## src/rtl/calc_arb_pkg.sv

```systemverilog
// Shared types, defaults and helpers for the profile_gen calculation arbiter.
package calc_arb_pkg;

    typedef enum logic [1:0] {
        S_IDLE      = 2'd0,
        S_GRANT     = 2'd1,
        S_WAIT_DONE = 2'd2
    } arb_state_e;

    localparam int DEF_N_CH           = 32'sd8;
    localparam int DEF_CH_W           = 32'sd3;
    localparam int DEF_TIMEOUT_CYCLES = 32'sd1000;

    // Smallest r with 2**r >= value.
    function automatic int clog2(input int value);
        int result;
        result = 32'sd0;
        for (int i = 32'sd0; i < 32'sd31; i++) begin
            if ((32'sd1 << i) < value) begin
                result = i + 32'sd1;
            end else begin
                result = result;
            end
        end
        return result;
    endfunction

endpackage

```

## src/rtl/calc_arbiter_rr_pick.sv

```systemverilog
// Round-robin picker: first set request at or above ptr, wrapping at N_CH-1 -> 0.
module rr_pick
    import calc_arb_pkg::*;
#(
    parameter int N_CH = DEF_N_CH,
    parameter int CH_W = DEF_CH_W
) (
    input  logic [N_CH-1:0] req,
    input  logic [CH_W-1:0] ptr,
    output logic [CH_W-1:0] winner,
    output logic            any_req
);

    logic [2*N_CH-1:0] dbl_s;
    logic [N_CH-1:0]   rot_s;
    logic [CH_W-1:0]   off_s;
    logic [CH_W:0]     sum_s;

    // Rotating a doubled copy puts req[ptr] at bit 0.
    assign dbl_s   = {req, req} >> ptr;
    assign rot_s   = dbl_s[N_CH-1:0];
    assign any_req = |req;

    // Lowest set bit of the rotated vector; scanning downward lets the lowest win.
    always_comb begin
        off_s = {CH_W{1'b0}};
        for (int i = N_CH - 32'sd1; i >= 32'sd0; i--) begin
            if (rot_s[i]) begin
                off_s = CH_W'(i);
            end else begin
                off_s = off_s;
            end
        end
    end

    // Rotate the index back, modulo N_CH.
    always_comb begin
        sum_s = {1'b0, ptr} + {1'b0, off_s};
        if (sum_s >= (CH_W + 1)'(N_CH)) begin
            winner = CH_W'(sum_s - (CH_W + 1)'(N_CH));
        end else begin
            winner = sum_s[CH_W-1:0];
        end
    end

endmodule

```

## src/rtl/calc_arbiter.sv

```systemverilog
// Shares one profile_gen engine among N_CH acc_step_gen channels in round-robin order,
// routing completions back and tracking overrun, timeout and spurious-done errors.
module calc_arbiter
    import calc_arb_pkg::*;
#(
    parameter int N_CH           = DEF_N_CH,
    parameter int CH_W           = DEF_CH_W,
    parameter int TIMEOUT_CYCLES = DEF_TIMEOUT_CYCLES
) (
    input  logic            clk,
    input  logic            reset,
    input  logic [N_CH-1:0] start_calc,
    output logic [N_CH-1:0] acc_calc_done,
    output logic            calc_start,
    output logic [CH_W-1:0] calc_sel,
    input  logic            calc_done,
    input  logic            clear_errors,
    output logic [N_CH-1:0] pending,
    output logic            busy,
    output logic            error_overrun,
    output logic            error_calc_timeout,
    output logic            error_spurious_done
);

    localparam int              CNT_W    = (clog2(TIMEOUT_CYCLES) > 32'sd0) ? clog2(TIMEOUT_CYCLES) : 32'sd1;
    localparam logic [CNT_W-1:0] CNT_LAST = CNT_W'(TIMEOUT_CYCLES - 32'sd1);
    localparam logic [CH_W-1:0]  LAST_CH  = CH_W'(N_CH - 32'sd1);
    localparam logic [N_CH-1:0]  CH_ONE   = N_CH'(1'b1);

    if (clog2(N_CH) > CH_W) begin : g_ch_w_check
        $error("calc_arbiter: CH_W too narrow for N_CH");
    end

    arb_state_e      state_r, state_s;
    logic [N_CH-1:0] pending_r, pending_s, eff_s, grant_clear_s;
    logic [CH_W-1:0] rr_ptr_r, rr_ptr_s, calc_sel_r, calc_sel_s, winner_s, ptr_after_s;
    logic [CNT_W-1:0] wait_cnt_r, wait_cnt_s;
    logic            calc_start_r, calc_start_s, busy_r, busy_s, any_req_s;
    logic [N_CH-1:0] acc_calc_done_r, acc_calc_done_s;
    logic            err_overrun_r, err_overrun_s, err_timeout_r, err_timeout_s;
    logic            err_spurious_r, err_spurious_s, timeout_ev_s;

    assign eff_s = pending_r | start_calc;

    rr_pick #(.N_CH(N_CH), .CH_W(CH_W)) u_rr_pick (
        .req     (eff_s),
        .ptr     (rr_ptr_r),
        .winner  (winner_s),
        .any_req (any_req_s)
    );

    assign ptr_after_s = (calc_sel_r == LAST_CH) ? {CH_W{1'b0}} : calc_sel_r + CH_W'(1'b1);

    // Next-state, grant and completion decode.
    always_comb begin
        state_s         = state_r;
        rr_ptr_s        = rr_ptr_r;
        calc_sel_s      = calc_sel_r;
        wait_cnt_s      = wait_cnt_r;
        calc_start_s    = 1'b0;
        acc_calc_done_s = {N_CH{1'b0}};
        grant_clear_s   = {N_CH{1'b0}};
        timeout_ev_s    = 1'b0;
        case (state_r)
            S_IDLE: begin
                if (any_req_s) begin
                    calc_sel_s    = winner_s;
                    grant_clear_s = CH_ONE << winner_s;
                    state_s       = S_GRANT;
                end else begin
                    state_s = S_IDLE;
                end
            end
            S_GRANT: begin
                calc_start_s = 1'b1;
                wait_cnt_s   = {CNT_W{1'b0}};
                state_s      = S_WAIT_DONE;
            end
            S_WAIT_DONE: begin
                // Completion takes priority over a timeout landing in the same cycle.
                if (calc_done) begin
                    acc_calc_done_s = CH_ONE << calc_sel_r;
                    rr_ptr_s        = ptr_after_s;
                    state_s         = S_IDLE;
                end else if (wait_cnt_r == CNT_LAST) begin
                    timeout_ev_s = 1'b1;
                    rr_ptr_s     = ptr_after_s;
                    state_s      = S_IDLE;
                end else begin
                    wait_cnt_s = wait_cnt_r + CNT_W'(1'b1);
                end
            end
            default: begin
                state_s = S_IDLE;
            end
        endcase
    end

    // Request queue, busy and sticky error flags; a new event beats clear_errors.
    always_comb begin
        pending_s      = (pending_r | start_calc) & ~grant_clear_s;
        busy_s         = (state_s != S_IDLE);
        err_overrun_s  = (err_overrun_r & ~clear_errors) | (|(start_calc & pending_r));
        err_timeout_s  = (err_timeout_r & ~clear_errors) | timeout_ev_s;
        err_spurious_s = (err_spurious_r & ~clear_errors) | (calc_done & (state_r != S_WAIT_DONE));
    end

    // State and output registers; reset drops queued requests and rewinds the pointer.
    always_ff @(posedge clk) begin
        if (reset) begin
            state_r         <= S_IDLE;
            pending_r       <= {N_CH{1'b0}};
            rr_ptr_r        <= {CH_W{1'b0}};
            calc_sel_r      <= {CH_W{1'b0}};
            wait_cnt_r      <= {CNT_W{1'b0}};
            calc_start_r    <= 1'b0;
            acc_calc_done_r <= {N_CH{1'b0}};
            busy_r          <= 1'b0;
            err_overrun_r   <= 1'b0;
            err_timeout_r   <= 1'b0;
            err_spurious_r  <= 1'b0;
        end else begin
            state_r         <= state_s;
            pending_r       <= pending_s;
            rr_ptr_r        <= rr_ptr_s;
            calc_sel_r      <= calc_sel_s;
            wait_cnt_r      <= wait_cnt_s;
            calc_start_r    <= calc_start_s;
            acc_calc_done_r <= acc_calc_done_s;
            busy_r          <= busy_s;
            err_overrun_r   <= err_overrun_s;
            err_timeout_r   <= err_timeout_s;
            err_spurious_r  <= err_spurious_s;
        end
    end

    assign acc_calc_done       = acc_calc_done_r;
    assign calc_start          = calc_start_r;
    assign calc_sel            = calc_sel_r;
    assign pending             = pending_r;
    assign busy                = busy_r;
    assign error_overrun       = err_overrun_r;
    assign error_calc_timeout  = err_timeout_r;
    assign error_spurious_done = err_spurious_r;

endmodule

```

## config.mk

```make
export PLATFORM = ihp-sg13g2
export DESIGN_NAME = calc_arbiter
export DESIGN_NICKNAME = d
export VERILOG_FILES = /design/src/rtl/calc_arb_pkg.sv /design/src/rtl/calc_arbiter_rr_pick.sv /design/src/rtl/calc_arbiter.sv
export SDC_FILE = /design/constraint.sdc
export NUM_CORES = 1
export LEC_CHECK = 0
export ABC_CLOCK_PERIOD_IN_PS = 4100
export CAP_MARGIN = 20
export CORE_AREA = 18 18 145 148
export DETAILED_ROUTE_END_ITERATION = 10
export DIE_AREA = 0 0 163 166
export DONT_BUFFER_PORTS = 1
export SYNTH_ARGS = -nofsm -noshare
export SYNTH_HDL_FRONTEND = slang
export SYNTH_SLANG_ARGS = --single-unit
export TNS_END_PERCENT = 50
```

## constraint.sdc

```tcl
create_clock -name clk -period 4.1 [get_ports clk]
set_input_delay 0.82 -clock clk [delete_from_list [all_inputs] [get_ports clk]]
set_output_delay 0.82 -clock clk [all_outputs]
set_load 0.01 [all_outputs]
```

Word-level counts from Yosys, hierarchy flattened
Index checks and enable logic that the tools add are counted.
{"block": "op_classes", "addsub": 4, "magnitude_cmp": 1, "eq_ne": 7, "shifts": 3, "n_mux": 25, "bitwise": 14, "n_reduce_logical": 10}
{"op": "2-to-1 mux 3 bit", "count": 12}
{"op": "2-to-1 mux 10 bit", "count": 2}
{"op": "one-hot mux 10 bit (2 select lines)", "count": 1}
{"op": "AND 8 bit", "count": 2}
{"op": "2-to-1 mux 8 bit", "count": 2}
{"op": "OR reduction 8 bit", "count": 2}
{"op": "left shift 1 x 3 -> 8 bit (first input constant)", "count": 2}
{"op": ">> shifter 16 x 3 -> 8 bit", "count": 1}
{"op": "adder 10 x 1 -> 10 bit (second input constant)", "count": 1}
{"op": "equality test 10 bit (second input constant)", "count": 1}
{"op": "NOT 8 bit", "count": 1}
{"op": "bitwise OR 8 bit", "count": 1}
{"op": "inequality test 2 bit (second input constant)", "count": 3}
{"op": "one-hot mux 2 bit (3 select lines)", "count": 1}
{"op": "nonzero test 2 bit", "count": 3}
{"op": "2-to-1 mux 1 bit", "count": 5}
{"op": "adder 3 x 3 -> 4 bit", "count": 1}
{"op": "AND 1 bit", "count": 4}
{"op": "greater-or-equal comparator 4 bit (second input constant)", "count": 1}
{"op": "2-to-1 mux 2 bit", "count": 2}
{"op": "AND reduction 2 bit", "count": 2}
{"op": "adder 3 x 1 -> 3 bit (second input constant)", "count": 1}
{"op": "equality test 3 bit (second input constant)", "count": 1}
{"op": "NOT 1 bit", "count": 3}
{"op": "other kinds (7)", "count": 9}
{"block": "word_totals", "regBits": 39, "input_bits": 12, "output_inout_bits": 24, "wordCells": 75}

Longest topological paths before layout
Gate-level depths: netlist of run 1.
{"block": "depth", "depth_word": 18, "depth_mapped": 11, "ltp_nobuf": 9}

By module
Synthesis of run 1 repeated with hierarchy kept, for this count alone.
{"block": "unflattened", "cells_unflattened": 303, "hier_area_um2": 4882.2}
{"module": "calc_arbiter", "instances": 1, "cells_each": 199, "area_each_um2": 3438.0, "seq_area_each_um2": 1910.6}
{"module": "rr_pick", "instances": 1, "cells_each": 104, "area_each_um2": 1444.2, "seq_area_each_um2": 0.0}

Worst setup path after synthesis of run 1
No wires, ideal clock.
{"block": "synth_path", "kind": "in2reg", "from": "in start_calc[7]", "to": "reg pending_r[2], in the netlist pending[2]", "setup_ns": 0.128, "arrival_time_ns": 1.986, "t_required_ns": 3.972, "setup_slack_ns": 1.986, "stages": 9, "path_buffers": 0, "path_cell_list": "nor2_2 -> mux4_1 -> mux2_2 -> a221oi_1 -> o21ai_1 -> nand3_1 -> a21o_2 -> xnor2_1 -> a21oi_1"}
{"block": "synth_between", "elab_chain_cells": 18, "word_cells_on_any_way": 20, "classes_between": "2 x add/sub; 1 x order compare; 2 x shift; 11 x mux; 3 x bitwise; 1 x reduce/logical"}
{"item": "start, declared", "line_no": "calc_arbiter.sv:12", "text": "input logic [N_CH-1:0] start_calc,"}
{"item": "bitwise OR 8 bit (*)", "line_no": "calc_arbiter.sv:43", "text": "assign eff_s = pending_r | start_calc;"}
{"item": ">> shifter 16 x 3 -> 8 bit", "line_no": "calc_arbiter_rr_pick.sv:20", "text": "assign dbl_s = {req, req} >> ptr;"}
{"item": "2-to-1 mux 3 bit (8 in series)", "line_no": "calc_arbiter_rr_pick.sv:28", "text": "if (rot_s[i]) begin"}
{"item": "adder 3 x 3 -> 4 bit", "line_no": "calc_arbiter_rr_pick.sv:38", "text": "sum_s = {1'b0, ptr} + {1'b0, off_s};"}
{"item": "greater-or-equal comparator 4 bit / subtractor 3 x 1 -> 3 bit (equally long branches)", "line_no": "calc_arbiter_rr_pick.sv:39, calc_arbiter_rr_pick.sv:40"}
{"item": "2-to-1 mux 3 bit", "line_no": "calc_arbiter_rr_pick.sv:39", "text": "if (sum_s >= (CH_W + 1)'(N_CH)) begin"}
{"item": "left shift 1 x 3 -> 8 bit", "line_no": "calc_arbiter.sv:68", "text": "grant_clear_s = CH_ONE << winner_s;"}
{"item": "2-to-1 mux 8 bit (*)", "line_no": "calc_arbiter.sv:66", "text": "if (any_req_s) begin"}
{"item": "2-to-1 mux 8 bit (*)", "line_no": "calc_arbiter.sv:64", "text": "case (state_r)"}
{"item": "NOT 8 bit (*)", "line_no": "calc_arbiter.sv:101", "text": "pending_s = (pending_r | start_calc) & ~grant_clear_s;"}
{"item": "AND 8 bit (*)", "line_no": "calc_arbiter.sv:101"}
{"item": "end signal, assigned", "line_no": "calc_arbiter.sv:112", "text": "pending_r <= {N_CH{1'b0}};"}
{"item": "end signal, assigned", "line_no": "calc_arbiter.sv:124", "text": "pending_r <= pending_s;"}
{"item": "end, declared", "line_no": "calc_arbiter.sv:35", "text": "logic [N_CH-1:0] pending_r, pending_s, eff_s, grant_clear_s;"}
Mark *: on every way between the ends. The rest lies on a longest branch, timed or not.
A chain may end at the register's enable or synchronous reset.

Worst setup path after layout of run 1
{"block": "layout_path", "from": "reg rr_ptr_r[1]", "to": "reg pending_r[1], in the netlist pending[1]"}
{"block": "layout_between", "elab_chain_cells": 17, "word_cells_on_any_way": 18, "classes_between": "2 x add/sub; 1 x order compare; 2 x shift; 11 x mux; 2 x bitwise"}
{"item": "start, declared", "line_no": "calc_arbiter.sv:36", "text": "logic [CH_W-1:0] rr_ptr_r, rr_ptr_s, calc_sel_r, calc_sel_s, winner_s, ptr_after_s;"}
{"item": "start signal, assigned", "line_no": "calc_arbiter.sv:113", "text": "rr_ptr_r <= {CH_W{1'b0}};"}
{"item": "start signal, assigned", "line_no": "calc_arbiter.sv:125", "text": "rr_ptr_r <= rr_ptr_s;"}
{"item": ">> shifter 16 x 3 -> 8 bit", "line_no": "calc_arbiter_rr_pick.sv:20"}
{"item": "2-to-1 mux 3 bit (8 in series)", "line_no": "calc_arbiter_rr_pick.sv:28"}
{"item": "adder 3 x 3 -> 4 bit (*)", "line_no": "calc_arbiter_rr_pick.sv:38"}
{"item": "greater-or-equal comparator 4 bit / subtractor 3 x 1 -> 3 bit (equally long branches)", "line_no": "calc_arbiter_rr_pick.sv:39, calc_arbiter_rr_pick.sv:40"}
{"item": "2-to-1 mux 3 bit (*)", "line_no": "calc_arbiter_rr_pick.sv:39"}
{"item": "left shift 1 x 3 -> 8 bit (*)", "line_no": "calc_arbiter.sv:68"}
{"item": "2-to-1 mux 8 bit (*)", "line_no": "calc_arbiter.sv:66"}
{"item": "2-to-1 mux 8 bit (*)", "line_no": "calc_arbiter.sv:64"}
{"item": "NOT 8 bit (*)", "line_no": "calc_arbiter.sv:101"}
{"item": "AND 8 bit (*)", "line_no": "calc_arbiter.sv:101"}
Marked as above.

==> results of run 1 <==
-- stage by stage --
step                cell area [sq um]  std cells  hold slack, ps  total power [uW]  setup WS, ps
floorplan                        4990        318             302               660          1990
global placement                 4870        315             325               678          1750
finish                           5010        325             337               842          1850
global route                     5010        325             355               878          1660
CTS                              5010        325             347               847          1820
detailed placement               4870        315             330               681          1710
-- power groups by stage --
stage	Sequential, uW	Combinational (uW)	Clock (uW)
6_report	559	115	168
5_1_grt	562	128	188
4_1_cts	560	115	172
3_5_place_dp	567	114	0
3_3_place_gp	566	112	0
2_1_floorplan	557	103	0
-- worst paths after layout --
| path | cells past startpoint | slack [ps] | start | end |
|---|---|---|---|---|
| max | 10 | 1850 | rr_ptr_r[1]$_SDFFE_PP0P_ | pending[1]$_SDFF_PP0_ |
| min | 2 | 340 | error_calc_timeout$_SDFF_PP0_ | error_calc_timeout$_SDFF_PP0_ |
| max reg2reg | 10 | 1850 | rr_ptr_r[1]$_SDFFE_PP0P_ | pending[1]$_SDFF_PP0_ |
| min reg2reg | 2 | 340 | error_calc_timeout$_SDFF_PP0_ | error_calc_timeout$_SDFF_PP0_ |
-- metal layers --
layer	track usage, %	wire, microns	vias up
Metal1	-	-	1083
Metal2	11.7	5060	937
Metal3	6.09	3150	41
Metal4	0	155	0
Metal5	0	0	-
-- sequential cells by signal, summed over array words and instances, names as in the netlist --
| name | flops |
|---|---|
| wait_cnt_r | 10 |
| acc_calc_done | 8 |
| pending | 8 |
| calc_sel | 3 |
| rr_ptr_r | 3 |
| state_r | 2 |
| busy | 1 |
| calc_start | 1 |
| error_calc_timeout | 1 |
| error_overrun | 1 |
| error_spurious_done | 1 |
-- layout by cell type, fill, tap and decap left out, types with 2 or more instances in the layout --
master | Yosys | routed
dfrbpq_1 | 39 | 39
tiehi | 1 | 39
nor2_1 | 26 | 26
a21oi_1 | 21 | 21
nand2_1 | 21 | 21
nand2b_1 | 16 | 16
o21ai_1 | 14 | 14
mux4_1 | 12 | 12
nor3_1 | 12 | 12
buf_1 | 9 | 12
nor2b_1 | 11 | 11
and2_1 | 10 | 10
mux2_1 | 9 | 9
a22oi_1 | 9 | 9
buf_4 | 1 | 9
nor2_2 | 8 | 8
or2_1 | 8 | 8
nand3_1 | 6 | 6
inv_1 | 5 | 6
nand4_1 | 5 | 5
xnor2_1 | 5 | 5
a221oi_1 | 4 | 4
mux2_2 | 3 | 3
nor4_1 | 3 | 3
or2_2 | 2 | 2
a21o_1 | 2 | 2
xor2_1 | 2 | 2
and3_1 | 2 | 2
-- kinds of logic after synthesis --
group	share of synthesized area (%)
buffers and inverters	5.81
other	0.154
and+or+nand+nor	26.1
DFF	40.5
xor gates and xnor gates	2.15
AOI/OAI and AO/OA	10.9
muxes	14.4
-- worst register-to-register path, stage delays in order (launching register included) --
cell      delay (ps)
dfrbpq_1         380
inv_16            50
buf_1            320
mux4_1           330
mux2_1           140
a221oi_1         170
o21ai_1          140
or2_1            130
a21o_2           160
xnor2_1          180
a21oi_1          130
-- cell type report --
| class | instances | area, sq um |
|---|---|---|
| clock buffers | 9 | 131 |
| tie cells | 39 | 283 |
| flip-flops and latches | 39 | 1910 |
| fillers | 1102 | 11300 |
| inverters | 7 | 68.9 |
| multi-input cells | 218 | 2520 |
| clock inverters | 1 | 5.44 |
| repair buffers | 12 | 87.1 |
==> results by group, run 1 <==
Run status
  – Outcome: finished clean

Routing
  – Initial DRT Pass Iterations: 4
  – Starting DRC count in detailed routing: 98
  – Routed wire per std cell: 25.7 microns
  – Via/cell ratio: 6.34
  – DRC Markers: 0
  – Routed wire length: 8370 microns
  – DR vias: 2061
  – Post-route ant nets: 0

Logic synthesis
  – Synthesized area: 0.00472 sq mm
  – Leading area contributor after synthesis: dfrbpq_1
  – Ranking of synthesized cells by area: dfrbpq_1, mux4_1, a21oi_1, nor2_1, mux2_1
  – Synth Warn #: 1
  – Commonest cells post-synth: dfrbpq_1, nor2_1, a21oi_1, nand2_1, nand2b_1
  – Register bit total from synthesis: 39
  – Syn Inst Count: 280
  – Ys flop type: dfrbpq_1
  – Synth top area share: 40.5%
  – Cell variety after synth: 40
  – Most frequent cell after synthesis: dfrbpq_1
  – Average cell area after synthesis: 16.8 sq um
  – Sequential-to-total area share from yosys stat: 40.5%

Layout
  – Fraction of layout cells with a size suffix above 1: 8.92%
  – Area delta synth->final: 6.23%
  – # diodes: 0
  – Fin nets: 338
  – Core Util, Final: 30.8%

Clocking
  – Clock Path Buffers: 2
  – CTS resizes: 0
  – Clock H-tree levels: 3
  – Cts bufs inserted: 9
  – Clk sink count: 39
  – Post-CTS setup buffer count: 0
  – Clk pin slew, worst setup/hold paths: 40 ps
  – CTS Hold Buffers Added: 0
  – Skew-Pair Late Insertion Delay: 220 ps
  – Clock root buffer master: buf_4
  – CTS tree: built

Power and ir drop
  – Leak Pwr: 0.716 uW
  – Sw Share: 20.4%
  – Worst vdd ir: 1.57 mV
  – Net switching power figure: 172 uW
  – Int Power: 670 uW
  – Pwr/cell area: 168 mW/mm^2
  – Combinational share of power: 13.7%
  – Clock power frac: 19.9%
  – Reg power frac: 66.4%

Timing
  – Worst Skew: 4.03 ps
  – Fin crit share: 55.0%
  – Setup TNS: 0 ps
  – Worst rel slew slack: 82.2%
  – Slew Viols, Final: 0
  – Worst Tran Pin Value: 447 ps
  – FMAX: 443 MHz
  – Min cycle time layout: 2250 ps
  – Max-fanout violation count: 0
  – RSZ-0062 raised after global routing: no
  – Endpoints failing hold: 0
  – Final-report setup violation count: 0

Global routing
  – Grt ovf: 0
  – Largest net degree at the start of global routing: 33
  – First-pass GRT wire length: 13400 microns
  – Initial antenna violation count: 0
  – Overall routing resource usage: 4.30%
  – Vias in the first global route: 2090

Critical path
  – Cells along the critical path: inv_16, buf_1, mux4_1, mux2_1, a221oi_1, o21ai_1, or2_1, a21o_2, xnor2_1, a21oi_1
  – Worst Setup Path Type: flip-flop to flip-flop
  – Top delay family on crit path: compound AO/OA/AOI/OAI gates
  – Critical Path Start Type: flip-flop
  – CP Max Fanout: 8
  – CP endpoint kind: flip-flop
  – WP data required: 4190 ps
  – Slowest CP cell: dfrbpq_1
  – WP data arrival: 2340 ps
  – CP bufs+invs: 2
  – Crit-path max cell delay: 380 ps

Floorplan
  – Initial Util: 29.0%
  – Die H: 166 microns
  – Die ar.: 0.0271 sq mm
  – Well Taps: 0
  – Die Width: 163 microns
  – Num rows: 34
  – Placeable Area: 0.0163 sq mm
  – Ports: 36

Placed design
  – Dpl hpwl: 6630 microns
  – # port buffers: 0
  – GPL Wtd Cong: 0.475

Worst hold path
  – Tightest Hold Check Type: flip-flop to flip-flop

Flow run
  – Max-cap viol count: 0
Power figures use the tool's default switching activity.
==> run 2: changes to the inputs <==
--- a/config.mk
+++ b/config.mk
@@ -5,11 +5,12 @@
 export SDC_FILE = /design/constraint.sdc
 export NUM_CORES = 1
 export LEC_CHECK = 0
-export ABC_CLOCK_PERIOD_IN_PS = 4100
+export ABC_AREA = 1
+export ABC_CLOCK_PERIOD_IN_PS = 2300
 export CAP_MARGIN = 20
-export CORE_AREA = 18 18 145 148
+export CORE_AREA = 18 18 137 140
 export DETAILED_ROUTE_END_ITERATION = 10
-export DIE_AREA = 0 0 163 166
+export DIE_AREA = 0 0 155 158
 export DONT_BUFFER_PORTS = 1
 export SYNTH_ARGS = -nofsm -noshare
 export SYNTH_HDL_FRONTEND = slang
==> constraint.sdc (replaced) <==
create_clock -name clk -period 2.3 [get_ports clk]
set_input_delay 0.46 -clock clk [delete_from_list [all_inputs] [get_ports clk]]
set_output_delay 0.46 -clock clk [all_outputs]
set_load 0.01 [all_outputs]
==> run 2 against run 1 <==
  * Worst hold slack got worse by 83 ps
  * Sequential cell count unchanged
  * Via count decreased by 2.9%
  * Total power increased by 80%
  * Register-to-register slack got worse by 1400 ps
  * Die area decreased by 9.5%
  * Count of clock-buffer cells in the layout unchanged
  * Setup slack got worse by 1400 ps
==> results by group, run 2 <==
Run status
  – Outcome: finished clean

Logic synthesis
  – Simple-gate share of the synthesized area: 34.0% (+8.0 points)
  – Ys flop type: dfrbpq_1
  – Synth top area share: 46.1% (+5.6 points)
  – Synth Warn #: 1 (unchanged)
  – Cell variety after synth: 27 (-33%)
  – Leading area contributor after synthesis: dfrbpq_1
  – XOR/XNOR Fraction of Synth Area: 1.05% (-1.1 points)
  – Synthesized area: 0.00415 sq mm (-12%)
  – Average cell area after synthesis: 13.6 sq um (-19%)
  – Syn Inst Count: 305 (+8.9%)
  – Most frequent cell after synthesis: nand2_1
  – Register bit total from synthesis: 39 (unchanged)
  – Largest family of logic cells by synthesized area: simple AND/OR/NAND/NOR gates
  – Sequential-to-total area share from yosys stat: 46.1% (+5.6 points)
  – Mux share of post-synthesis cell area: 0% (-14 points)
  – Commonest cells post-synth: nand2_1, dfrbpq_1, inv_1
  – Ranking of synthesized cells by area: dfrbpq_1, nand2_1, a21oi_1, nand3_1, inv_1
  – Complex-gate fraction of the synthesized area: 11.7% (+0.80 points)

Floorplan
  – Initial Util: 28.9% (-0.046 points)
  – Die H: 158 microns (-4.8%)
  – Die Width: 155 microns (-4.9%)
  – Well Taps: 0 (unchanged)
  – Ports: 36 (unchanged)
  – Num rows: 32 (-5.9%)
  – Placeable Area: 0.0143 sq mm (-12%)
  – Die ar.: 0.0245 sq mm (-9.5%)

Timing
  – Setup TNS: 0 ps (unchanged)
  – RSZ-0062 raised after global routing: no
  – Final worst slack: 475 ps (-1370 ps)
  – Slew Viols, Final: 0 (unchanged)
  – Endpoints failing hold: 0 (unchanged)
  – Fin crit share: 79.4% (+24 points)
  – Max-fanout violation count: 0 (unchanged)
  – FMAX: 548 MHz (+24%)
  – Worst Tran Pin Value: 222 ps (-225 ps)
  – Worst rel slew slack: 91.2% (+9.0 points)
  – Worst Skew: 5.39 ps (+1.36 ps)
  – Min cycle time layout: 1830 ps (-429 ps)
  – Final-report setup violation count: 0 (unchanged)

Global routing
  – Grt ovf: 0 (unchanged)
  – Overall routing resource usage: 4.47% (+0.17 points)
  – Metal4 Resource Use GR: 0% (unchanged)
  – Vias in the first global route: 2028 (-3.0%)
  – Busiest grt layer: Metal2
  – Largest net degree at the start of global routing: 14 (-58%)
  – Initial antenna violation count: 0 (unchanged)
  – Metal3 Use GR: 6.44% (+0.35 points)
  – First-pass GRT wire length: 12200 microns (-9.2%)
  – Metal2 GRT Util: 12.2% (+0.53 points)

Placed design
  – Dpl hpwl: 6120 microns (-7.8%)
  – Placed Cells: 345 (+9.5%)
  – # port buffers: 0 (unchanged)
  – Pre-CTS WS: 415 ps (-1300 ps)
  – GPL Wtd Cong: 0.456 (-4.1%)

Layout
  – Most frequent cells in the layout: nand2_1, dfrbpq_1, tiehi
  – Fin cells: 355 (+9.2%)
  – Max reg flops: 10 (unchanged)
  – Fill cell count: 965 (-12%)
  – Area delta synth->final: 9.45%
  – Top reg by flops: wait_cnt_r
  – Fraction of layout cells with a size suffix above 1: 9.86% (+0.94 points)
  – Fin nets: 368 (+8.9%)
  – # diodes: 0 (unchanged)
  – Commonest non-fill, non-tap cell in the layout: nand2_1

Routing
  – Starting DRC count in detailed routing: 117 (+19%)
  – Initial DRT Pass Iterations: 4 (unchanged)
  – Via/cell ratio: 5.64 (-11%)
  – DRC Markers: 0 (unchanged)
  – DR vias: 2001 (-2.9%)
  – Post-route ant nets: 0 (unchanged)
  – Routed wire per std cell: 21.0 microns (-19%)
  – Routed wire length: 7440 microns (-11%)

Clocking
  – Clk sink count: 39 (unchanged)
  – Cts bufs inserted: 9 (unchanged)
  – Post-CTS setup buffer count: 0 (unchanged)
  – Skew-Pair Late Insertion Delay: 220 ps (about the same)
  – Clk pin slew, worst setup/hold paths: 40 ps (about the same)
  – Clock Path Buffers: 2 (unchanged)
  – Clock H-tree levels: 3 (unchanged)
  – CTS Hold Buffers Added: 0 (unchanged)
  – CTS resizes: 0 (unchanged)
  – CTS tree: built
  – Clock root buffer master: buf_4

Critical path
  – WP data arrival: 1910 ps (-430 ps)
  – Worst Setup Path Type: flip-flop to flip-flop
  – CP endpoint kind: flip-flop
  – CP Max Fanout: 8 (unchanged)
  – FF-to-FF path depth: 15 (+5)
  – Reg2reg end: pending[2]$_SDFF_PP0_
  – RR Startpoint: rr_ptr_r[0]$_SDFFE_PP0P_
  – WP data required: 2390 ps (-1800 ps)
  – Worst reg2reg setup slack: 470 ps (-1370 ps)
  – Critical Path Start Type: flip-flop

Worst hold path
  – Hold_sp: state_r[1]$_SDFF_PP0_
  – Tightest Hold Check Type: flip-flop to flip-flop
  – Worst min-delay path endpoint: calc_start$_SDFF_PP0_
  – Hold Path Stages: 1 (-1)

Power and ir drop
  – Leak Pwr: 0.624 uW (-13%)
  – Pwr/cell area: 334 mW/mm^2 (+99%)
  – Worst vdd ir: 2.06 mV (+31%)

Flow run
  – Max-cap viol count: 0 (unchanged)
==> run 2: cell types whose count changed after synthesis, moves of 12 or more <==
| cell | delta |
|---|---|
| mux4_1 | -12 |
| nand3_1 | +23 |
| inv_1 | +29 |
| nand2b_1 | -14 |
| nand2_1 | +58 |
==> run 2: layout make-up <==
cell class / instances / area (sq um) / area share (%)
Clock inverter: 1 / 5.44 / 0.120
Tie cell: 39 / 283 / 6.24
Inverter: 37 / 210 / 4.64
Multi-Input combinational cell: 222 / 1940 / 42.7
Timing Repair Buffer: 8 / 58.1 / 1.28
Clock buffer: 9 / 131 / 2.88
Sequential cell: 39 / 1910 / 42.1
==> run 2: cells by family after synthesis <==
kind of cell              after synthesis
AOI/OAI and AO/OA                      50
buffers and inverters                  43
other                                   1
and+or+nand+nor                       169
xor gates and xnor gates                3
DFF                                    39
==> run 2: metrics by stage <==
| stage | total power, uW | hold WS [ps] | area, sq um | util [%] |
|---|---|---|---|---|
| after global routing | 1600 | 274 | 4540 | 31.6 |
| final | 1520 | 254 | 4540 | 31.6 |
| after detailed placement | 1230 | 246 | 4400 | 30.7 |
| after global placement | 1230 | 244 | 4400 | 30.7 |
| after floorplan | 1180 | 235 | 4420 | - |
| after CTS | 1530 | 260 | 4540 | 31.6 |
==> run 2: worst max-delay path by stage <==
stage                             to                     start  slack [ps]  cells past startpoint
6_report       pending[2]$_SDFF_PP0_  rr_ptr_r[0]$_SDFFE_PP0P_         470                     15
5_1_grt        pending[2]$_SDFF_PP0_  rr_ptr_r[0]$_SDFFE_PP0P_         240                     13
4_1_cts        pending[4]$_SDFF_PP0_  rr_ptr_r[0]$_SDFFE_PP0P_         470                     16
3_5_place_dp   pending[4]$_SDFF_PP0_             start_calc[6]         410                     14
3_3_place_gp   pending[4]$_SDFF_PP0_             start_calc[6]         440                     14
2_1_floorplan  pending[0]$_SDFF_PP0_             start_calc[2]         670                     16
==> run 2: per-layer routing <==
layer   vias to the layer above  wire [microns]
Metal1                     1088               -
Metal2                      876            4270
Metal4                        0             180
Metal5                        -               0
Metal3                       37            2990
==> run 2: where the power goes <==
group          internal, uW  switching, uW
sequential              965           35.1
combinational          69.5            150
clock                   145            152
==> run 2: critical path, cell delays in order (launching register included) <==
cell,delay (ps)
dfrbpq_1,260
buf_1,210
nand2_1,120
nand3_1,60
nand2_1,80
nand2_1,40
nand2_1,90
nor2_2,90
nand2_2,50
nand2_2,40
nand2_2,40
xnor2_1,130
nand3_1,170
nand2_1,120
nor2_1,80
a21oi_1,100
